### src/rtl/serial_tx_fsm.sv
// serial_tx_fsm: Moore FSM frame transmitter (start, LSB-first data, stop).
// Define SERIAL_TX_PARITY_EN to add an even-parity bit before stop.
module serial_tx_fsm #(
  parameter int DATA_W     = 8,
  parameter int BIT_CYCLES = 4
) (
  input  logic              clk,
  input  logic              reset,
  input  logic [DATA_W-1:0] data_in,
  input  logic              valid_in,
  output logic              ready_out,
  output logic              tx_out,
  output logic              busy
);

  localparam int BIT_W = (DATA_W > 1) ? $clog2(DATA_W) : 1;
  localparam int CYC_W = (BIT_CYCLES > 1) ? $clog2(BIT_CYCLES) : 1;
  localparam logic [BIT_W-1:0] BIT_LAST = BIT_W'(DATA_W - 1);
  localparam logic [CYC_W-1:0] CYC_LAST = CYC_W'(BIT_CYCLES - 1);

`ifdef SERIAL_TX_PARITY_EN
  typedef enum logic [2:0] {
    S_IDLE   = 3'd0,
    S_START  = 3'd1,
    S_DATA   = 3'd2,
    S_PARITY = 3'd3,
    S_STOP   = 3'd4
  } state_t;
`else
  typedef enum logic [2:0] {
    S_IDLE  = 3'd0,
    S_START = 3'd1,
    S_DATA  = 3'd2,
    S_STOP  = 3'd4
  } state_t;
`endif

  state_t            r_state;
  state_t            w_next;
  logic [DATA_W-1:0] r_shift;
  logic [BIT_W-1:0]  r_bit;
  logic [CYC_W-1:0]  r_cyc;
`ifdef SERIAL_TX_PARITY_EN
  logic              r_par;
`endif
  logic              w_tx;
  logic              w_ready;
  logic              w_accept;
  logic              w_bit_end;

  assign w_accept  = (r_state == S_IDLE) && valid_in;
  assign w_bit_end = (r_cyc == CYC_LAST);

  // State register; reset aborts any frame in flight.
  always_ff @(posedge clk or posedge reset) begin
    if (reset) begin
      r_state <= S_IDLE;
    end else begin
      r_state <= w_next;
    end
  end

  // Next state plus Moore outputs decoded from state and registers.
  always_comb begin
    w_next  = S_IDLE;
    w_tx    = 1'b1;
    w_ready = 1'b0;
    unique case (r_state)
      S_IDLE: begin
        w_ready = 1'b1;
        w_next  = valid_in ? S_START : S_IDLE;
      end
      S_START: begin
        w_tx   = 1'b0;
        w_next = w_bit_end ? S_DATA : S_START;
      end
      S_DATA: begin
        w_tx   = r_shift[0];
        w_next = S_DATA;
        if (w_bit_end && (r_bit == BIT_LAST)) begin
`ifdef SERIAL_TX_PARITY_EN
          w_next = S_PARITY;
`else
          w_next = S_STOP;
`endif
        end
      end
`ifdef SERIAL_TX_PARITY_EN
      S_PARITY: begin
        w_tx   = r_par;
        w_next = w_bit_end ? S_STOP : S_PARITY;
      end
`endif
      S_STOP: begin
        w_tx   = 1'b1;
        w_next = w_bit_end ? S_IDLE : S_STOP;
      end
      default: begin
        w_tx    = 1'b1;
        w_ready = 1'b1;
        w_next  = S_IDLE;
      end
    endcase
  end

  // Datapath: load word on acceptance, pace bits, shift out data.
  always_ff @(posedge clk or posedge reset) begin
    if (reset) begin
      r_shift <= '0;
      r_bit   <= '0;
      r_cyc   <= '0;
`ifdef SERIAL_TX_PARITY_EN
      r_par   <= 1'b0;
`endif
    end else if (w_accept) begin
      r_shift <= data_in;
      r_bit   <= '0;
      r_cyc   <= '0;
`ifdef SERIAL_TX_PARITY_EN
      r_par   <= ^data_in;
`endif
    end else if (!w_ready) begin
      r_cyc <= w_bit_end ? '0 : r_cyc + 1'b1;
      if ((r_state == S_DATA) && w_bit_end) begin
        r_shift <= r_shift >> 1;
        r_bit   <= r_bit + 1'b1;
      end
    end
  end

  assign tx_out    = w_tx;
  assign ready_out = w_ready;
  assign busy      = !w_ready;

endmodule

### config.mk
export PLATFORM = ihp-sg13g2
export DESIGN_NAME = serial_tx_fsm
export DESIGN_NICKNAME = d
export VERILOG_FILES = /design/src/rtl/serial_tx_fsm.sv
export SDC_FILE = /design/constraint.sdc
export NUM_CORES = 1
export LEC_CHECK = 0
export BUFFER_PORTS_ARGS = -buffer_cell sg13g2_buf_2
export CAP_MARGIN = 20
export CORE_UTILIZATION = 35
export CTS_CLUSTER_DIAMETER = 200
export CTS_CLUSTER_SIZE = 6
export DETAILED_ROUTE_END_ITERATION = 8
export PLACE_DENSITY = 0.64
export SYNTH_ARGS = -nofsm -noshare
export SYNTH_HDL_FRONTEND = slang
export SYNTH_SLANG_ARGS = --single-unit
export TNS_END_PERCENT = 100
### constraint.sdc
create_clock -name clk -period 1.15 [get_ports clk]
set_input_delay 0.23 -clock clk [delete_from_list [all_inputs] [get_ports clk]]
set_output_delay 0.23 -clock clk [all_outputs]
set_load 0.02 [all_outputs]
# ---- Yosys cells after proc, flatten, opt, wreduce, memory -nomap -nowiden
# Cells that the tools add are included.
dict set report op_classes {
  n_addsub 2
  n_eq_ne 5
  muxes 16
  reduce_logical 8
}
# operator n
set op_table {}
lappend op_table {{$mux 8} 3}
lappend op_table {{$mux 3} 5}
lappend op_table {{$pmux 3 s4} 1}
lappend op_table {{$mux 2} 4}
lappend op_table {{$eq 3x3->1 const B} 2}
lappend op_table {{$reduce_bool 2->1} 2}
lappend op_table {{$add 3x1->3 const B} 1}
lappend op_table {{$eq 3x1->1 const B} 1}
lappend op_table {{$eq 3x2->1 const B} 1}
lappend op_table {{$logic_and 1x1->1} 3}
lappend op_table {{$logic_not 3->1} 1}
lappend op_table {{$reduce_or 3->1} 1}
lappend op_table {{$add 2x1->2 const B} 1}
lappend op_table {{$eq 2x2->1 const B} 1}
lappend op_table {{$mux 1} 2}
lappend op_table {{$pmux 1 s2} 1}
lappend op_table {{$reduce_and 2->1} 1}
dict set report word_totals {
  register_bits 16
  input_bits 11
  output_inout_bits 3
  elab_cells 35
}

# ---- Depth between registers and ports, before layout
# Gate-level depths: netlist of run 1.
dict set report logic_depth {
  word_depth 5
  depth_mapped 5
  mapped_depth_nobuf 4
}

# ---- Worst setup path before layout of run 1
# Ideal clock, no wire load.
dict set report synth_timing {
  path_type {register -> output}
  startpoint {register r_state[2]}
  endpoint {output ready_out}
  t_arrival_ns 0.650
  required_time_ns 0.920
  slack_ns 0.270
  stages_incl_launch_ff 5
  path_buffers 1
  path_cell_list {dfrbpq_1 buf_8 inv_1 mux2_1 inv_1}
}
dict set report synth_between {
  elab_chain_cells 3
  elab_cells_between_ends 5
  classes_between {3 x eq/ne; 1 x mux; 1 x reduce/logical}
}
# element line_no
set synth_rtl {}
lappend synth_rtl {{from (decl)} 38} ;# state_t r_state;
lappend synth_rtl {{from (signal assigned)} 59} ;# r_state <= w_next;
lappend synth_rtl {{$eq 3x2->1, or another cell as far along} 68} ;# unique case (r_state)
lappend synth_rtl {{$reduce_or 3->1 (no line) (*)} -}
lappend synth_rtl {{named net busy} 13} ;# output logic busy
lappend synth_rtl {{$mux 1 (*)} 68}
lappend synth_rtl {{to (decl)} 11} ;# output logic ready_out,
# Mark *: on every way through the listed nets, which the timed path passes. The rest lies on a longest branch.

# ---- Final worst setup path of run 1
dict set report layout_timing {
  startpoint {register r_state[1]}
  endpoint {output tx_out}
}
dict set report layout_between {
  elab_chain_cells 2
  elab_cells_between_ends 3
  classes_between {2 x eq/ne; 1 x mux}
}
# element line_no
set layout_rtl {}
lappend layout_rtl {{$eq 3x2->1 / $eq 3x1->1 (equally long branches)} 68}
lappend layout_rtl {{$pmux 1 s2 (*)} 68}
lappend layout_rtl {{to (decl)} 12} ;# output logic tx_out,
# Every way passes the cells marked *; elsewhere a longest branch is shown, timed or not.

==> key figures, run 1 <==
Yosys
  • Number of distinct library cell variants in the gate-level netlist after synthesis: 23
  • Average footprint of a synthesized cell: ~16 um^2
  • Fraction of synthesized cell area taken by the top area cell type: 0.4717
  • Net Count, Synth: between 100 and 150
  • Post-synthesis instance total: 107
  • Yosys reg bits: 16
  • Syn Std Cell Area: 0.001662 mm^2
  • Share of the yosys chip area belonging to registers: 0.4717
  • Number of synthesis warnings: 1
  • Library cell occupying the most area in the post-synthesis netlist: sg13g2_dfrbpq_1
  • Largest cells by area after synthesis: sg13g2_dfrbpq_1 47%, sg13g2_inv_1 6.9%, sg13g2_a221oi_1 6.1%

Power
  • Switching Share: 0.2885
  • Clock share of power: 0.102
  • Static leakage: around 170 nW
  • Worst vdd ir: approximately 3.2 mV
  • Sw Pwr: around 0.57 mW
  • Ratio of total power to cell area: between 1000 and 1500 mW/mm^2
  • Internal power contribution: between 1 and 1.5 mW
  • Part of the total power dissipated in sequential elements: 0.586
  • Part of the total power dissipated in combinational logic: 0.312

Route
  • Routed length per instance: ~21 um
  • Drt first-iter violations: 89
  • Antenna violation net count after detailed routing: 0
  • Post-detailed-routing wire length: approximately 2.7 mm
  • Number of detailed-route iterations in the first pass: 4
  • Remaining design rule violation count: 0
  • Total vias in the final route: 779
  • Vias per cell: between 6 and 7

GRT
  • Sum of overflow across all layers after global routing: 0
  • Pin count of the biggest net entering global routing: 9
  • Antenna violations before repair: 0
  • Global routing usage on Metal2: 0.09423
  • Metal4 layer usage reported by global route: 0
  • Number of global-route vias before repair: about 800
  • Grt Metal3 use: 0.06967
  • GRT busiest layer: Metal2
  • Global-route wire length before repair: ~4.7 mm
  • GR Util All Layers: 0.04027

Placement
  • Sum of net half-perimeters after detailed placement: 2.077 mm
  • Port bufs: 13
  • Routability-driven placement congestion ratio: about 0.5
  • Place WS: ~0.17 ns
  • Cells after DPL: about 120

Finish
  • Fraction of final layout cells with drive strength greater than 1: 0.2093
  • Count of non-filler cells in the finished layout: 129
  • P&R area growth vs syn: 9.170%
  • Area of all sequential standard cells: between 700 and 800 um^2
  • Ant. Diodes: 0
  • Number of fillers in the final layout: 292
  • Final Net Count: 142
  • Area used by multi-input combinational logic: 682.2 um^2

Min path
  • Terminating pin of the worst hold path: r_shift[7]
  • Instance count along the most critical hold path: 3
  • Hold Crit Class: input pin to register
  • Startpoint of the lowest-slack hold path: data_in[7]

STA
  • Setup skew after layout: between 0.008 and 0.009 ns
  • Relative slew slack: 0.9050
  • Pins over their fanout limit: 0
  • Final Cycle Share: 0.9445
  • Time the worst path needs with I/O delays and setup: about 1.1 ns
  • Final-report hold violation count: 0
  • Peak clock frequency supported by timing: between 900 and 1000 MHz
  • Measured slew at the worst slew-check pin: 0.2382 ns
  • Final-report setup violation count: 0
  • Max-slew violation count: 0
  • Post-route worst setup slack: around 0.064 ns
  • Sum of negative setup slack: 0 ns

Clock network
  • Clock Sink Count: 16
  • H-tree level count: 2
  • Clk buf depth: 2
  • Total clock buffers created by CTS: 5
  • Clock insertion delay at the later pin of the skew report: between 0.15 and 0.2 ns
  • TritonCTS clock tree: built
  • Clock root buffer: sg13g2_buf_2
  • Clock slew seen by the registers of the worst setup and hold paths: approximately 0.05 ns
  • Post-cts hold buffer count: 0

Floorplanning
  • Die height: a little over 100 um
  • Die Span X: about 100 um
  • Num tapcells: 0
  • Site Rows: 17
  • Overall die area: around 0.011 mm^2
  • Initial cell density of the core: 0.3768
  • Placeable core region: ~0.0044 mm^2
  • Total I/O pin count: 14

Setup path
  • Worst endpoint required time: 0.92 ns
  • Worst Path Max Fanout: 8
  • Kind of critical path: register to primary output
  • Origin of the critical flop-to-flop path: r_cyc[0]
  • Worst r2r dst: r_shift[5]
  • Setup slack, reg-to-reg: 0.22 ns
  • Arrival time of data at the critical path endpoint: between 0.8 and 0.9 ns
  • Nature of the critical path endpoint: primary output
  • Startpoint Class: register
  • Cell count of the worst reg-to-reg path: 3

Status
  • Status: completed

Flow run
  • Max capacitance violation total: 0
-- per-stage QoR --
step / hold slack [ns] / util / total power [mW] / area (um^2)
finish: 0.2067 / 0.4114 / 1.977 / 1814
global route: 0.1914 / 0.4114 / 2.122 / 1814
CTS: 0.1969 / 0.4068 / 1.976 / 1794
detailed placement: 0.2916 / 0.3957 / 1.768 / 1745
global placement: 0.2809 / 0.3957 / 1.751 / 1745
floorplan: 0.2779 / - / 1.635 / 1662
-- what timing repair did --
action	CTS	global route
hold endpoints to repair	0	0
setup endpoints to repair	3	3
gates resized for setup	2	4
setup buffers	0	1
-- cells in the final DEF, fill, tap and decap left out, drive strengths merged --
cell type / netlist / layout
nor2b: 1 / 1
inv: 21 / 21
xor2: 1 / 1
or2: 2 / 2
nand3b: 1 / 1
buf: 4 / 26
nand3: 6 / 6
dfrbpq: 16 / 16
a22oi: 4 / 4
nor3: 5 / 5
a21oi: 4 / 4
mux2: 4 / 4
o21ai: 6 / 6
nand2b: 4 / 4
nor2: 13 / 13
nand2: 5 / 5
a221oi: 7 / 7
nand4: 2 / 2
and2: 1 / 1
-- sequential cells by signal, summed over array words and instances, names as in the netlist --
register and cells:
r_shift 8, r_bit 3, r_cyc 2, r_state 3
-- power groups by stage --
stage | clock network, mW | logic, mW | registers (mW)
finish | 0.201 | 0.617 | 1.16
global route | 0.234 | 0.703 | 1.18
CTS | 0.211 | 0.607 | 1.16
detailed placement | 0 | 0.603 | 1.17
global placement | 0 | 0.590 | 1.16
floorplan | 0 | 0.506 | 1.13
-- cell families after synthesis --
group	Yosys count	synth area share
simple gates	40	0.2107
buf+inv	25	0.1201
compound gates	21	0.1451
flops	16	0.4717
mux	4	0.04367
xor+xnor	1	0.008734
-- cell type report --
| cell class | count | share of cell area |
|---|---|---|
| inverters | 21 | 0.06300 |
| clock buffers | 5 | 0.02500 |
| repair buffers | 21 | 0.1010 |
| flip-flops and latches | 16 | 0.4350 |
| multi-input cells | 66 | 0.3760 |
-- synthesized netlist by cell type, drive strengths merged --
| cell | number |
|---|---|
| a21oi | 4 |
| a221oi | 7 |
| a22oi | 4 |
| and2 | 1 |
| buf | 4 |
| dfrbpq | 16 |
| inv | 21 |
| mux2 | 4 |
| nand2 | 5 |
| nand2b | 4 |
| nand3 | 6 |
| nand3b | 1 |
| nand4 | 2 |
| nor2 | 13 |
| nor2b | 1 |
| nor3 | 5 |
| o21ai | 6 |
| or2 | 2 |
| xor2 | 1 |
-- layer usage --
layer / wire (um) / part of all wire
Metal5: 0 / 0
Metal4: 110 / 0.041
Metal3: 1352 / 0.50
Metal2: 1221 / 0.45
-- worst max-delay path by stage --
stage / start / to / depth (start not counted) / slack (ns)
floorplan: r_state[2] / ready_out / 4 / 0.27
global placement: r_state[1] / ready_out / 5 / 0.21
detailed placement: r_state[1] / r_shift[5] / 5 / 0.17
CTS: r_state[1] / ready_out / 5 / 0.001
global route: r_state[0] / ready_out / 4 / -0.002
finish: r_state[1] / tx_out / 5 / 0.06
-- worst max-delay path, stage by stage (launching register included) --
cell and delay [ns]:
sg13g2_dfrbpq_2 0.21, sg13g2_buf_4 0.11, sg13g2_nand2b_1 0.09, sg13g2_nor2_1 0.08, sg13g2_o21ai_1 0.08, sg13g2_buf_2 0.11
Power figures use the tool's default switching activity.
==> run 2: changes to the inputs <==
SETUP_SLACK_MARGIN = 0.5   (was not set)
==> run 2 against run 1 <==
Against the previous run:
- non-clock buffer count increased by 31
- global-route usage up 0.44 points
- critical path type unchanged
- largest power group unchanged
- highest routed layer unchanged
- final area is 25% higher
==> key figures, run 2 (same netlist as run 1, synthesis figures left out) <==
Placement
  • Cells after DPL: 122
  • Port bufs: 13
  • Routability-driven placement congestion ratio: 0.4754
  • Sum of net half-perimeters after detailed placement: roughly 2.2 mm

Power
  • Sw Pwr: 0.7448 mW
  • Static leakage: approximately 140 nW
  • Ratio of total power to cell area: between 1000 and 1500 mW/mm^2
  • Clock share of power: 0.091
  • Part of the total power dissipated in combinational logic: 0.455
  • Worst vdd ir: ~7.1 mV
  • Part of the total power dissipated in sequential elements: 0.455
  • Final Power: between 2 and 3 mW
  • Switching Share: 0.2934
  • Internal power contribution: 1.794 mW

GRT
  • Antenna violations before repair: 0
  • Global-route wire length before repair: about 5.3 mm
  • GR Util All Layers: 0.04463
  • Number of global-route vias before repair: between 900 and 1000
  • Pin count of the biggest net entering global routing: 9
  • Sum of overflow across all layers after global routing: 0

Setup path
  • Nature of the critical path endpoint: primary output
  • Startpoint Class: register
  • Kind of critical path: register to primary output
  • Worst r2r dst: r_cyc[1]
  • Origin of the critical flop-to-flop path: r_state[0]
  • Worst endpoint required time: slightly above 0.9 ns
  • Worst Path Max Fanout: 6
  • Setup slack, reg-to-reg: 0.13 ns
  • Cell count of the worst reg-to-reg path: 9
  • Arrival time of data at the critical path endpoint: approximately 0.81 ns

Finish
  • P&R area growth vs syn: 36.46%
  • Number of fillers in the final layout: around 270
  • Biggest regs: r_shift (8), r_bit (3), r_state (3)
  • Final Net Count: between 150 and 200
  • Fraction of final layout cells with drive strength greater than 1: 0.3333
  • Max FFs per register: 8
  • Ant. Diodes: 0
  • Most frequent standard cell in the layout excluding fill and tap cells: sg13g2_buf_1
  • Count of non-filler cells in the finished layout: 162
  • Most used cells in the layout excluding fill and tap cells: 31 x sg13g2_buf_1, 19 x sg13g2_buf_2, 18 x sg13g2_inv_1
  • Largest Register: r_shift
  • Core utilization of the finished layout: 0.5142

Floorplanning
  • Site Rows: 17
  • Num tapcells: 0
  • Placeable core region: 0.004411 mm^2
  • Initial cell density of the core: 0.3768
  • Overall die area: approximately 0.011 mm^2
  • Die Span X: 103.9 um
  • Total I/O pin count: 14
  • Die height: 103.9 um

Status
  • Status: completed

Clock network
  • Total clock buffers created by CTS: 5
  • Clock root buffer: sg13g2_buf_2
  • Clock Sink Count: 16
  • Post-cts hold buffer count: 0
  • Clock slew seen by the registers of the worst setup and hold paths: about 0.05 ns
  • Clock insertion delay at the later pin of the skew report: 0.19 ns
  • TritonCTS clock tree: built
  • H-tree level count: 2
  • Clk buf depth: 2

Route
  • Remaining design rule violation count: 0
  • Vias per cell: between 5 and 6
  • Antenna violation net count after detailed routing: 0
  • Drt first-iter violations: 96
  • Total vias in the final route: around 920
  • Post-detailed-routing wire length: approximately 3.5 mm
  • Number of detailed-route iterations in the first pass: 4
  • Routed length per instance: 21.81 um

Min path
  • Startpoint of the lowest-slack hold path: data_in[7]
  • Instance count along the most critical hold path: 3
  • Terminating pin of the worst hold path: r_shift[7]
  • Hold Crit Class: input pin to register

STA
  • Setup repair after global routing missed its margin: yes
  • Peak clock frequency supported by timing: roughly 960 MHz
  • Time the worst path needs with I/O delays and setup: roughly 1.0 ns
  • Setup skew after layout: between 0.006 and 0.007 ns
  • Final-report hold violation count: 0
  • Max-slew violation count: 0
  • Final-report setup violation count: 0
  • Pins over their fanout limit: 0
  • Sum of negative setup slack: 0 ns
  • Measured slew at the worst slew-check pin: between 0.2 and 0.3 ns
  • Final Cycle Share: 0.9030
  • Worst Hold Margin: around 0.2 ns
  • Relative slew slack: 0.8916

Flow run
  • Max capacitance violation total: 0
## run 2: worst max-delay path by stage
stage / from / endpoint / slack (ns) / cells after the start
after floorplan: r_state[0] / tx_out / 0.33 / 4
after CTS: r_state[0] / busy / 0.13 / 3
after global routing: r_state[0] / r_cyc[1] / 0.02 / 9
after global placement: r_state[2] / r_shift[5] / 0.28 / 4
after detailed placement: r_state[2] / r_shift[3] / 0.20 / 4
final: r_state[0] / ready_out / 0.11 / 5
## run 2: layer usage
metal | routed length [um] | share of wire | vias to the layer above | GRT usage
Metal5 | 0 | 0 | - | 0
Metal4 | 92 | 0.026 | 0 | 0
Metal3 | 1469 | 0.42 | 14 | 0.06799
Metal2 | 1972 | 0.56 | 427 | 0.1168
Metal1 | - | - | 481 | -
## run 2: power groups by stage
stage | clock network, mW | logic (mW) | registers, mW
final | 0.231 | 1.15 | 1.15
after global routing | 0.262 | 1.25 | 1.18
after CTS | 0.235 | 0.923 | 1.15
after detailed placement | 0 | 0.620 | 1.18
after global placement | 0 | 0.600 | 1.18
after floorplan | 0 | 0.528 | 1.14
## run 2: cell type report
type,instances,area [um^2],share of cell area
repair buffers,52,549.8,0.2424
flip-flops and latches,16,792.9,0.3496
inverters,21,127.0,0.05600
multi-input cells,66,738.5,0.3256
clock buffers,7,59.88,0.02640
## run 2: per-stage QoR
step / area, um^2 / worst slack, ns
final: 2268 / 0.1115
after global routing: 2268 / 0.02384
after CTS: 2101 / 0.1271
after detailed placement: 1767 / 0.2014
after global placement: 1767 / 0.2810
after floorplan: 1691 / 0.3289
## run 2: timing repair
action,CTS,global route
endpoints found under the setup margin,19,19
pin swaps,16,14
setup buffers,22,11
gates resized for setup,14,16
## run 2: critical path: stages, from the launching register on
cell,delay [ns]
sg13g2_dfrbpq_2,0.21
sg13g2_buf_1,0.08
sg13g2_nor2_2,0.07
sg13g2_mux2_2,0.16
sg13g2_inv_4,0.03
sg13g2_buf_8,0.07
